$ cat config.mk
export PLATFORM = ihp-sg13g2
export DESIGN_NAME = inst_encode_loader
export DESIGN_NICKNAME = d
export VERILOG_FILES = /design/src/rtl/inst_encode_loader.sv
export SDC_FILE = /design/constraint.sdc
export NUM_CORES = 1
export LEC_CHECK = 0
export BUFFER_PORTS_ARGS = -buffer_cell sg13g2_buf_2
export CAP_MARGIN = 20
export CORE_AREA = 20 20 146 149
export CTS_CLUSTER_DIAMETER = 100
export CTS_CLUSTER_SIZE = 4
export DETAILED_ROUTE_END_ITERATION = 7
export DIE_AREA = 0 0 166 169
export PLACE_DENSITY = 0.77
export SLEW_MARGIN = 20
export SYNTH_ARGS = -nofsm -noshare
export SYNTH_HDL_FRONTEND = slang
export SYNTH_SLANG_ARGS = --single-unit
$ cat constraint.sdc
create_clock -name i_clk -period 1.2 [get_ports i_clk]
set_input_delay 0.24 -clock i_clk [delete_from_list [all_inputs] [get_ports i_clk]]
set_output_delay 0.24 -clock i_clk [all_outputs]
set_load 0.01 [all_outputs]
$ cat src/rtl/inst_encode_loader.sv
// ---------------------------------------------------------------------------
// inst_encode_loader
//
// Purpose
//   Assembles a 32-bit RISC-V instruction word from decoded fields and writes it
//   byte-serially, big-endian (MSB byte at the lowest address), into a byte-wide
//   instruction memory. It is used to load programs into the fetch-side memory.
//   Sequence per word: IDLE (accept) -> ENCODE (1 cycle) -> WRITE (4 cycles).
//
// Parameters
//   ADDR_W     byte-address width of the instruction memory
//   BASE_ADDR  write pointer value after reset
//
// Ports
//   i_clk        clock, all state on rising edge
//   i_rst_n      synchronous reset, active-low
//   i_in_valid   field set valid (accepted in IDLE only)
//   o_in_ready   high while IDLE
//   i_fmt        0=R 1=I 2=S 3=B 4=U 5=J, 6/7 illegal
//   i_opcode5    inst[6:2]; inst[1:0] is always 2'b11
//   i_rd/i_rs1/i_rs2, i_funct3, i_f7b5 (inst[30], R-type only), i_imm
//   i_load_addr  load write pointer from i_addr_in (IDLE only)
//   i_addr_in    new pointer value
//   o_wr_en, o_wr_addr, o_wr_byte   byte write port
//   o_word_done  pulse with the last byte of a word
//   o_err        pulse when a field set is rejected (nothing written)
//
// Build option
//   ENC_DECODE_CHECK_EN : when defined, opcode5 must be legal for the format;
//                         otherwise only fmt 6/7 are rejected.
// ---------------------------------------------------------------------------
module inst_encode_loader #(
   parameter int ADDR_W    = 5,
   parameter int BASE_ADDR = 0
) (
   input  logic              i_clk,
   input  logic              i_rst_n,
   input  logic              i_in_valid,
   output logic              o_in_ready,
   input  logic [2:0]        i_fmt,
   input  logic [4:0]        i_opcode5,
   input  logic [4:0]        i_rd,
   input  logic [4:0]        i_rs1,
   input  logic [4:0]        i_rs2,
   input  logic [2:0]        i_funct3,
   input  logic              i_f7b5,
   input  logic [31:0]       i_imm,
   input  logic              i_load_addr,
   input  logic [ADDR_W-1:0] i_addr_in,
   output logic              o_wr_en,
   output logic [ADDR_W-1:0] o_wr_addr,
   output logic [7:0]        o_wr_byte,
   output logic              o_word_done,
   output logic              o_err
);

   typedef enum logic [1:0] {S_IDLE, S_ENCODE, S_WRITE} state_t;

   state_t            r_state;
   state_t            w_next;
   logic [1:0]        r_k;
   logic [ADDR_W-1:0] r_ptr;
   logic [31:0]       r_word;
   logic [2:0]        r_fmt;
   logic [4:0]        r_op;
   logic [4:0]        r_rd;
   logic [4:0]        r_rs1;
   logic [4:0]        r_rs2;
   logic [2:0]        r_f3;
   logic              r_f7b5;
   logic [31:0]       r_imm;
   logic [31:0]       w_word;
   logic              w_ok;

   function automatic logic [31:0] encode(
      input logic [2:0]  fmt,
      input logic [4:0]  op5,
      input logic [4:0]  rd,
      input logic [4:0]  rs1,
      input logic [4:0]  rs2,
      input logic [2:0]  f3,
      input logic        f7b5,
      input logic [31:0] imm
   );
      logic [6:0] op;
      op = {op5, 2'b11};
      case (fmt)
         3'd0:    encode = {1'b0, f7b5, 5'b0, rs2, rs1, f3, rd, op};
         3'd1:    encode = {imm[11:0], rs1, f3, rd, op};
         3'd2:    encode = {imm[11:5], rs2, rs1, f3, imm[4:0], op};
         3'd3:    encode = {imm[12], imm[10:5], rs2, rs1, f3, imm[4:1], imm[11], op};
         3'd4:    encode = {imm[31:12], rd, op};
         3'd5:    encode = {imm[20], imm[10:1], imm[11], imm[19:12], rd, op};
         default: encode = 32'd0;
      endcase
   endfunction

   function automatic logic field_set_ok(input logic [2:0] fmt, input logic [4:0] op5);
`ifdef ENC_DECODE_CHECK_EN
      // Only the opcodes the controller decode table maps to each format.
      case (fmt)
         3'd0:    field_set_ok = (op5 == 5'b01100);
         3'd1:    field_set_ok = (op5 == 5'b00000) || (op5 == 5'b00100) || (op5 == 5'b11001);
         3'd2:    field_set_ok = (op5 == 5'b01000);
         3'd3:    field_set_ok = (op5 == 5'b11000);
         3'd4:    field_set_ok = (op5 == 5'b01101) || (op5 == 5'b00101);
         3'd5:    field_set_ok = (op5 == 5'b11011);
         default: field_set_ok = 1'b0;
      endcase
`else
      field_set_ok = (fmt <= 3'd5) && (op5 == op5);
`endif
   endfunction

   assign w_word = encode(r_fmt, r_op, r_rd, r_rs1, r_rs2, r_f3, r_f7b5, r_imm);
   assign w_ok   = field_set_ok(r_fmt, r_op);

   // State register
   always_ff @(posedge i_clk) begin
      if (!i_rst_n) begin
         r_state <= S_IDLE;
      end else begin
         r_state <= w_next;
      end
   end

   // Next state and outputs; outputs are decoded from registered state only
   always_comb begin
      w_next      = r_state;
      o_in_ready  = 1'b0;
      o_wr_en     = 1'b0;
      o_wr_addr   = r_ptr;
      o_wr_byte   = 8'd0;
      o_word_done = 1'b0;
      o_err       = 1'b0;
      case (r_state)
         S_IDLE: begin
            o_in_ready = 1'b1;
            if (i_in_valid) begin
               w_next = S_ENCODE;
            end
         end
         S_ENCODE: begin
            if (w_ok) begin
               w_next = S_WRITE;
            end else begin
               o_err  = 1'b1;
               w_next = S_IDLE;
            end
         end
         S_WRITE: begin
            o_wr_en   = 1'b1;
            // Address arithmetic wraps modulo 2^ADDR_W by truncation.
            o_wr_addr = r_ptr + ADDR_W'(r_k);
            case (r_k)
               2'd0:    o_wr_byte = r_word[31:24];
               2'd1:    o_wr_byte = r_word[23:16];
               2'd2:    o_wr_byte = r_word[15:8];
               default: o_wr_byte = r_word[7:0];
            endcase
            if (r_k == 2'd3) begin
               o_word_done = 1'b1;
               w_next      = S_IDLE;
            end
         end
         default: w_next = S_IDLE;
      endcase
   end

   // Control: write pointer and byte counter
   always_ff @(posedge i_clk) begin
      if (!i_rst_n) begin
         r_ptr <= ADDR_W'(BASE_ADDR);
         r_k   <= 2'd0;
      end else begin
         case (r_state)
            S_IDLE: begin
               // A load in the accepting cycle redirects the accepted word too.
               if (i_load_addr) begin
                  r_ptr <= i_addr_in;
               end
               r_k <= 2'd0;
            end
            S_WRITE: begin
               r_k <= r_k + 2'd1;
               if (r_k == 2'd3) begin
                  r_ptr <= r_ptr + ADDR_W'(4);
               end
            end
            default: r_k <= 2'd0;
         endcase
      end
   end

   // Data: field capture on accept, word build in ENCODE (no reset needed,
   // outputs are gated by state)
   always_ff @(posedge i_clk) begin
      if (r_state == S_IDLE && i_in_valid) begin
         r_fmt  <= i_fmt;
         r_op   <= i_opcode5;
         r_rd   <= i_rd;
         r_rs1  <= i_rs1;
         r_rs2  <= i_rs2;
         r_f3   <= i_funct3;
         r_f7b5 <= i_f7b5;
         r_imm  <= i_imm;
      end
      if (r_state == S_ENCODE) begin
         r_word <= w_word;
      end
   end

endmodule

Yosys cells after proc, flatten, opt, wreduce, memory -nomap -nowiden. Cells that the tools add are included.

Register bits after elaboration: 100. Bits in latches: 0. Bits in writable memories: 0. Memory bits (read-only): 0. Input bits: 68. Output and inout bits: 17. Logic and storage cells: 54. Memories: 0.

$add $sub $neg: 3. $mul: 0. Divide/modulo/power cells: 0. $lt $le $gt $ge: 1. Eq/ne operators: 13. Shifts and indexed selects: 0. Muxes and demuxes: 17. Bitwise operators: 0. Reductions and logical operators: 8.

Operator list (count): $pmux W32 S6 (1); $pmux W8 S3 (1); $mux W5 (3); $pmux W5 S2 (1); $mux W8 (1); $eq A2 B2 Y1 const B (3); $eq A3 B2 Y1 const B (2); $eq A3 B3 Y1 const B (2); $mux W1 (6); $mux W2 (3); $ne A2 B2 Y1 const B (3); $pmux W2 S3 (1); $add A5 B2 Y5 (1); $add A5 B3 Y5 const B (1); $eq A2 B1 Y1 const B (2); $logic_not A2 Y1 (2); $reduce_and A2 Y1 (2); $eq A3 B1 Y1 const B (1); $le A3 B3 Y1 const B (1); $logic_not A3 Y1 (1); $reduce_and A3 Y1 (1); $add A2 B1 Y2 const B (1); $reduce_bool A2 Y1 (1); $logic_and A1 B1 Y1 (1).

Logic depth before layout (Yosys ltp). Gate-level depths: netlist of the first run.

Word-level depth: 3. Gate-level depth with buffers: 6. Mapped depth without buffers: 5.

Worst setup path before layout of the first run. Ideal clock, no wire load.

Kind: register -> output. Start: reg r_k[0]. End: out o_wr_addr[4]. Arrival: 0.734 ns. Required time: 0.960 ns. Path slack: 0.226 ns. Stages on the path, launching flop included: 6. Path buffers: 1. Cell sequence: dfrbpq_1 -> buf_8 -> a21oi_1 -> o21ai_1 -> nand4_1 -> xnor2_1.

Longest elaborated chain between the ends: 2.

RTL lines: start: declaration (line 61) `logic [1:0] r_k;`; start signal: assignment (line 185) `r_k <= r_k + 2'd1;`; $add A5 B2 Y5 (line 154) `o_wr_addr = r_ptr + ADDR_W'(r_k);`; $mux W5 (line 136) `case (r_state)`; end: declaration (line 51) `output logic [ADDR_W-1:0] o_wr_addr,`.

Every way passes these cells.

Worst setup path after layout of the first run.
Start: reg r_k[1]. End: out o_wr_addr[3].

Same word-level chain as after synthesis.

==> results of run 1 <==
cells in the mapped netlist, drive strengths merged:
master and n:
or2 5, xnor2 6, and2 8, nand3 11, mux4 8, mux2 64
nand2b 10, inv 18, nand3b 1, xor2 1, nand2 37, buf 23
a21oi 16, nor2 13, or3 1, a221oi 4, nor3 2, o21ai 17
nor2b 4, tiehi 1, dfrbpq 99, a22oi 35, nand4 1
power by group:
part,switching (mW),internal [mW],total (mW)
clock network,0.829,1.04,1.87
registers,0.339,5.37,5.71
logic,0.518,0.683,1.20
worst max-delay path by stage:
stage / cells after the start / slack (ps) / to / from
4_1_cts: 5 / -200 / o_wr_addr[4] / r_ptr[0]
2_1_floorplan: 5 / 230 / o_wr_addr[4] / r_k[0]
3_5_place_dp: 5 / 80 / o_wr_addr[4] / r_k[0]
3_3_place_gp: 5 / 110 / o_wr_byte[7] / r_state[0]
6_report: 6 / -210 / o_wr_addr[3] / r_k[1]
5_1_grt: 6 / -300 / o_wr_addr[3] / r_k[1]
layer usage:
layer,wire length (um),vias to the layer above
Metal5,0,-
Metal4,228,0
Metal1,-,1824
Metal2,8800,1509
Metal3,6460,40
kinds of logic after synthesis:
| logic type | Yosys count | share of synthesized area [%] |
|---|---|---|
| compound gates | 72 | 8.69 |
| xor+xnor | 7 | 1.19 |
| buf+inv | 41 | 6.92 |
| flops | 99 | 56.8 |
| mux | 72 | 17.2 |
| other cells | 1 | 0.0849 |
| simple gates | 93 | 9.19 |
critical path, stage by stage, from the launching register on:
cell	delay (ps)
dfrbpq_2	220
nand3_1	100
o21ai_1	100
buf_1	110
nand3_1	90
xnor2_1	110
buf_2	90
flip-flops by register name, summed over array words and instances, names as in the netlist:
signal,count
r_state,2
r_ptr,5
r_k,2
r_rd,5
r_rs1,5
r_fmt,3
r_f7b5,1
r_word,31
r_op,5
r_f3,3
r_imm,32
r_rs2,5
area by class of cell:
class / count / area [um^2]
fillers: 737 / 5140
flip-flops and latches: 99 / 4860
multi-input cells: 244 / 3130
repair buffers: 135 / 1270
tie cells: 99 / 719
clock buffers: 17 / 392
inverters: 18 / 109
clock inverters: 13 / 70.8
cells in the final DEF, fill, tap and decap left out, drive strengths merged:
cell type  count
nand3         11
nand2         37
buf          152
nor2b          4
nand4          1
o21ai         17
mux2          64
dfrbpq        99
inv           31
a221oi         4
tiehi         99
or2            5
xor2           1
a21oi         16
or3            1
and2           8
nor2          13
xnor2          6
a22oi         35
nand2b        10
mux4           8
nor3           2
nand3b         1
repair_timing:
| action | in CTS | in global routing |
|---|---|---|
| endpoints found under the hold margin | 0 | 0 |
| pin swaps | 7 | 4 |
| setup buffers | 6 | 4 |
| resized for setup | 18 | 13 |
| setup endpoints to repair | 14 | 23 |
| gates cloned | 0 | 0 |
==> out/results.ini, run 1 <==
[power_and_ir_drop]
power_density_nw_per_um2 = 833
p_leak_nw = 392
fin_total_pwr_mw = 8.78
max-vdd-ir-drop_uv = 22600

[timing]
finalCritPeriodShare_pct = 117
finalClockSkew_ps = 3.92
worst_pin_slew_ps = 221
drv_fanout = 1
rsz0062_at_grt = true
finalCriticalPeriod_ps = 1410
slew_headroom_pct = 91.2
hold_ws_ps = 75.0
setup_viol = 14
finalWorstSetupSlack_ps = -205
setup_tns_ps = -2300
report.final.slew_viol_count = 0
clock.fmax_mhz = 712
hold_viol_final = 0

[hold_path]
hold_path_depth = 3
hp-class = primary input to register
hold_end = r_ptr[0]
hold_path.startpoint = i_addr_in[0]

[die]
core_um2 = 15700
taps = 0
dieWidth_um = 166
ios = 85
die_height_um = 169
die_area_um2 = 28100
placementRows = 33
initial_core_util_pct = 54.5

[status]
violations = fanout limit, setup timing
status = finished, violations left

[synthesis]
synth_cell_type_count = 33
synth_area_um2 = 8550
syn_area_per_cell_um2 = 22.2
synth-warning-count = 1
yosysTopAreaCellShare_pct = 56.8
yosysSeqAreaShare_pct = 56.8
synthCells = 385
netlist_top_cells_area = dfrbpq_1 (57%), mux2_1 (14%), a22oi_1 (4.4%)
postSynthRegisterBits = 99
yosysTopAreaCell = dfrbpq_1

[layout]
drive_gt1_share_pct = 23.0
finalNetCount = 682
syn_to_final_growth_pct = 23.4
final_core_util_pct = 67.2
finish.instance_area_um2 = 10500
stdcell_count = 625
diodes = 0

[flow_run]
drv_cap = 0

[critical_path]
rr_startpoint = r_state[0]
critPathMaxFanout = 5
cp.arrival_ps = 1170
start_kind = register
r2r_cells = 6
worstPathRequired_ps = 960
regToRegSetupSlack_ps = 120
r2r-end = r_imm[26]
endpoint_kind = output pin
path_class = register to output pin

[place]
gp_congestion = 0.536
numPlacedInstances = 585
port_buffers = 84
dp_slack_ps = 76.8
dp_hpwl_um = 12400
placed_area_um2 = 9890

[grt]
gr-usage-all-layers_pct = 7.61
grt_max_degree = 17
grt.overflow.total = 0
first_global_vias = 3638
top_usage_layer = Metal2
grt_pass1_wl_um = 24100
antenna_found_initial = 0
gr-usage-metal2_pct = 20.4
use_metal3_pct = 11.3
gr-usage-metal4_pct = 0

[detailed_routing]
drtPass1Iterations = 4
totalWireLength_um = 15500
via_per_inst = 5.40
first_iter_violations = 100
antenna_left = 0
drc = 0
wire_per_inst_um = 24.8
num_vias = 3373

[cts]
cts_htree_levels = 4
insertion_delay_ps = 350
cts_buffers = 17
clkTransAtPathRegs_ps = 40
clock_sinks = 99
ctsRootBufferMaster = buf_4
tritoncts = done
hold_buffers = 0
clk_path_buf_depth = 2

Power figures use the tool's default switching activity.
==> run 2: changes to the inputs <==
BUFFER_PORTS_ARGS = -buffer_cell sg13g2_buf_1   (was -buffer_cell sg13g2_buf_2)
clock period = 1.75 ns   (was 1.2 ns; I/O delays follow)
==> run 2 against run 1 <==
  * The run ends with fanout limit unresolved
  * Register-to-register slack improved by 430 ps
  * Total power decreased by 32%
  * First-iteration DRC count increased by 46%
  * Die area unchanged
  * Clock power decreased by 32%
  * Critical path type unchanged
  * Largest power group unchanged
  * Highest routed layer is now Metal5
==> out/results.ini, run 2 (synthesis gave the netlist of run 1 again) <==
[status]
status = finished, violations left
violations = fanout limit

[critical_path]
cp.arrival_ps = 1270
path_class = register to output pin
critPathMaxFanout = 8
start_kind = register
worstPathRequired_ps = 1400
endpoint_kind = output pin

[layout]
mostFrequentLayoutCell = buf_1
largest_register_ffs = 32
diodes = 0
regMostFlops = r_imm
finalNetCount = 663
layout_common_cells = buf_1 (112), dfrbpq_1 (99), tiehi (99), mux2_1 (64), nand2_1 (36)
top_regs = r_imm (32), r_word (31)
drive_gt1_share_pct = 5.12
syn_to_final_growth_pct = 18.0

[cts]
cts_buffers = 17
cts_htree_levels = 4
postCtsSetupBuffers = 0
ctsRootBufferMaster = buf_4
clk_path_buf_depth = 2
clock_sinks = 99
insertion_delay_ps = 330
tritoncts = done
clkTransAtPathRegs_ps = 40
hold_buffers = 0
ctsResizeCount = 0

[timing]
finalCriticalPeriod_ps = 1620
hold_viol_final = 0
rsz0062_at_grt = false
setup_tns_ps = 0
setup_viol = 0
worst_pin_slew_ps = 300
finalClockSkew_ps = 4.18
drv_fanout = 1
slew_headroom_pct = 88.0
finalCritPeriodShare_pct = 92.4
report.final.slew_viol_count = 0
clock.fmax_mhz = 619

[place]
dp_hpwl_um = 12100
gp_congestion = 0.530
port_buffers = 84

[hold_path]
hp-class = primary input to register

[grt]
antenna_found_initial = 0
grt_pass1_wl_um = 23200
gr-usage-all-layers_pct = 7.31
grt.overflow.total = 0
grt_max_degree = 17
first_global_vias = 3559

[die]
die_area_um2 = 28100
ios = 85
placementRows = 33
initial_core_util_pct = 54.5
core_um2 = 15700
taps = 0
die_height_um = 169
dieWidth_um = 166

[detailed_routing]
num_vias = 3296
via_per_inst = 5.44
first_iter_violations = 146
wire_per_inst_um = 24.4
antenna_left = 0
drc = 0
drtPass1Iterations = 5
totalWireLength_um = 14800

[power_and_ir_drop]
power_density_nw_per_um2 = 591
max-vdd-ir-drop_uv = 12900
fin_total_pwr_mw = 5.96
p_leak_nw = 407

[flow_run]
drv_cap = 0

## run 2: worst max-delay path: stages, from the launching register on
cell and delay (ps):
dfrbpq_1 220, nand2b_2 170, inv_2 100, buf_1 140, nand2_1 90, xnor2_1 100
buf_1 90
## run 2: final timing paths
kind	start	end	slack, ps	cells after the start
setup reg to reg	r_state[1]	r_word[27]	550	6
hold reg to reg	r_word[15]	r_word[15]	290	2
hold / removal	i_addr_in[1]	r_ptr[1]	190	3
setup / recovery	r_state[0]	o_wr_addr[0]	130	6
## run 2: final cells by class
type,instances,area [um^2]
clock buffers,17,392
multi-input cells,244,3100
repair buffers,116,849
inverters,18,103
fillers,774,5610
clock inverters,13,70.8
tie cells,99,719
flip-flops and latches,99,4850
## run 2: report_power, final
part	switching (mW)	internal, mW
logic	0.348	0.419
clock network	0.564	0.712
registers	0.236	3.68
total	1.15	4.81
## run 2: routing by layer
layer | routed length, um | GRT usage (%) | up-vias
Metal1 | - | - | 1791
Metal4 | 205 | 0 | 2
Metal2 | 8160 | 19.1 | 1460
Metal3 | 6450 | 11.2 | 43
Metal5 | 2 | 0 | -
## run 2: metrics by stage
step / setup WS (ps) / area (um^2) / hold WS [ps] / utilization, % / instances
floorplan: 666 / 9260 / 262 / - / 483
global placement: 507 / 9620 / 279 / 61.3 / 576
detailed placement: 491 / 9620 / 284 / 61.3 / 576
CTS: 122 / 10100 / 180 / 64.3 / 606
global route: 28.2 / 10100 / 166 / 64.3 / 606
finish: 133 / 10100 / 190 / 64.3 / 606
==> run 3: changes to the inputs <==
CORE_AREA = 20 20 190 193   (was 20 20 146 149)
DIE_AREA = 0 0 210 213   (was 0 0 166 169)
PLACE_DENSITY = 0.46   (was 0.77)
==> run 3 against run 2 <==
  * The run still ends with fanout limit unresolved
  * Die area up 59%
  * Critical path depth unchanged
  * Final cell count up 0.33%
  * Clock-buffer cell count unchanged
  * Highest routed layer is now Metal4
  * Sequential power about the same
  * Hold slack better by 33 ps
  * Largest power group unchanged
  * Total power up 14%
  * Fmax down 1.8%
==> out/results.ini, run 3 (synthesis gave the netlist of run 1 again) <==
[layout]
stdcell_count = 608
finalNetCount = 665
layout_common_cells = buf_1 (114), dfrbpq_1 (99), tiehi (99), mux2_1 (64), nand2_1 (36)
largest_register_ffs = 32
syn_to_final_growth_pct = 22.4
diodes = 0
finish.instance_area_um2 = 10500
mostFrequentLayoutCell = buf_1
drive_gt1_share_pct = 5.10
regMostFlops = r_imm
top_regs = r_imm (32), r_word (31)

[timing]
rsz0062_at_grt = false
setup_viol = 0
drv_fanout = 1
slew_headroom_pct = 88.8
setup_tns_ps = 0
worst_pin_slew_ps = 282
report.final.slew_viol_count = 0
finalClockSkew_ps = 2.17
hold_ws_ps = 223
finalCriticalPeriod_ps = 1650
clock.fmax_mhz = 607
hold_viol_final = 0
finalCritPeriodShare_pct = 94.1

[place]
numPlacedInstances = 578
placed_area_um2 = 9640
dp_hpwl_um = 13400
port_buffers = 84
gp_congestion = 0.540

[die]
die_height_um = 213
dieWidth_um = 210
die_area_um2 = 44700
placementRows = 45
ios = 85
core_um2 = 28800
initial_core_util_pct = 29.7
taps = 0

[detailed_routing]
metal2Wirelength_um = 8750
antenna_left = 0
num_vias = 3210
drtPass1Iterations = 4
via_per_inst = 5.28
totalWireLength_um = 16300
maxUsedRoutingLayer = Metal4
wl_metal3_um = 7500
metal4WireLength_um = 95
wire_per_inst_um = 26.9
drc = 0
first_iter_violations = 102

[critical_path]
crit_chain = nand2b_2 -> inv_2 -> buf_1 -> nand4_1 -> xnor2_1 -> buf_1
cpMostUsedCell = buf_1
path_class = register to output pin
start_kind = register
worstPathRequired_ps = 1400
critPathMaxStageDelay_ps = 220
cp.arrival_ps = 1300
critPathSlowestCell = dfrbpq_1
cp_top_family = simple AND/OR/NAND/NOR gates
crit_buf_inv = 3
critPathMaxFanout = 6
endpoint_kind = output pin

[cts]
insertion_delay_ps = 300
ctsRootBufferMaster = buf_8
clkTransAtPathRegs_ps = 30
cts_htree_levels = 4
postCtsSetupBuffers = 0
clk_path_buf_depth = 2
clock_sinks = 99
cts_buffers = 17
tritoncts = done

[power_and_ir_drop]
max-vdd-ir-drop_uv = 7600
p_leak_nw = 1200
power_density_nw_per_um2 = 647
fin_total_pwr_mw = 6.77

[status]
status = finished, violations left
violations = fanout limit

[grt]
grt_max_degree = 17
grt.overflow.total = 0
first_global_vias = 3500
grt_pass1_wl_um = 24600
gr-usage-all-layers_pct = 5.09
antenna_found_initial = 0

[hold_path]
hp-class = primary input to register

[flow_run]
drv_cap = 0

run 3: cell count changes in the layout (fill, tap and decap cells not counted), sizes merged:
cell	previous run	this run
buf	133	135
run 3: layout make-up:
cell class | count | area (um^2)
Fill cell | 1830 | 18400
Sequential cell | 99 | 4850
Multi-Input combinational cell | 244 | 3100
Timing Repair Buffer | 118 | 875
Clock buffer | 17 | 749
Tie cell | 99 | 719
Inverter | 18 | 103
Clock inverter | 13 | 70.8
run 3: stage by stage:
stage,setup slack (ps),utilization [%]
after floorplan,666,-
after global placement,416,33.5
after detailed placement,373,33.5
after CTS,16.2,36.3
after global routing,1.61,36.3
final,104,36.3
run 3: path summary, 6_finish.rpt:
kind                            cells past startpoint            to    startpoint  slack, ps
worst max register to register                      5      r_imm[6]    r_state[1]        590
worst min-delay path                                3      r_ptr[1]  i_addr_in[1]        220
worst max-delay path                                6  o_wr_addr[4]    r_state[0]        100
worst min register to register                      2    r_word[11]    r_word[11]        280
run 3: repair_timing:
action / in CTS / in global routing
resized for setup: 0 / 1
endpoints found under the hold margin: 0 / 0
setup endpoints to repair: 0 / 4
hold buffers: 0 / 0
run 3: routing by layer:
layer	vias up	global-route usage, %
Metal5	-	0
Metal1	1797	-
Metal3	24	8.46
Metal2	1389	12.3
Metal4	0	0
run 3: worst register-to-register path, stage delays in order (launching register included):
cell      delay (ps)
dfrbpq_1         250
nor2_2           100
nand2_2          100
buf_4            150
buf_1            220
mux2_1           210
run 3: power breakdown:
| part | internal (mW) | total [mW] | switching (mW) |
|---|---|---|---|
| Sequential | 3.69 | 3.92 | 0.239 |
| Clock | 1.39 | 2.08 | 0.692 |
| Combinational | 0.422 | 0.756 | 0.335 |
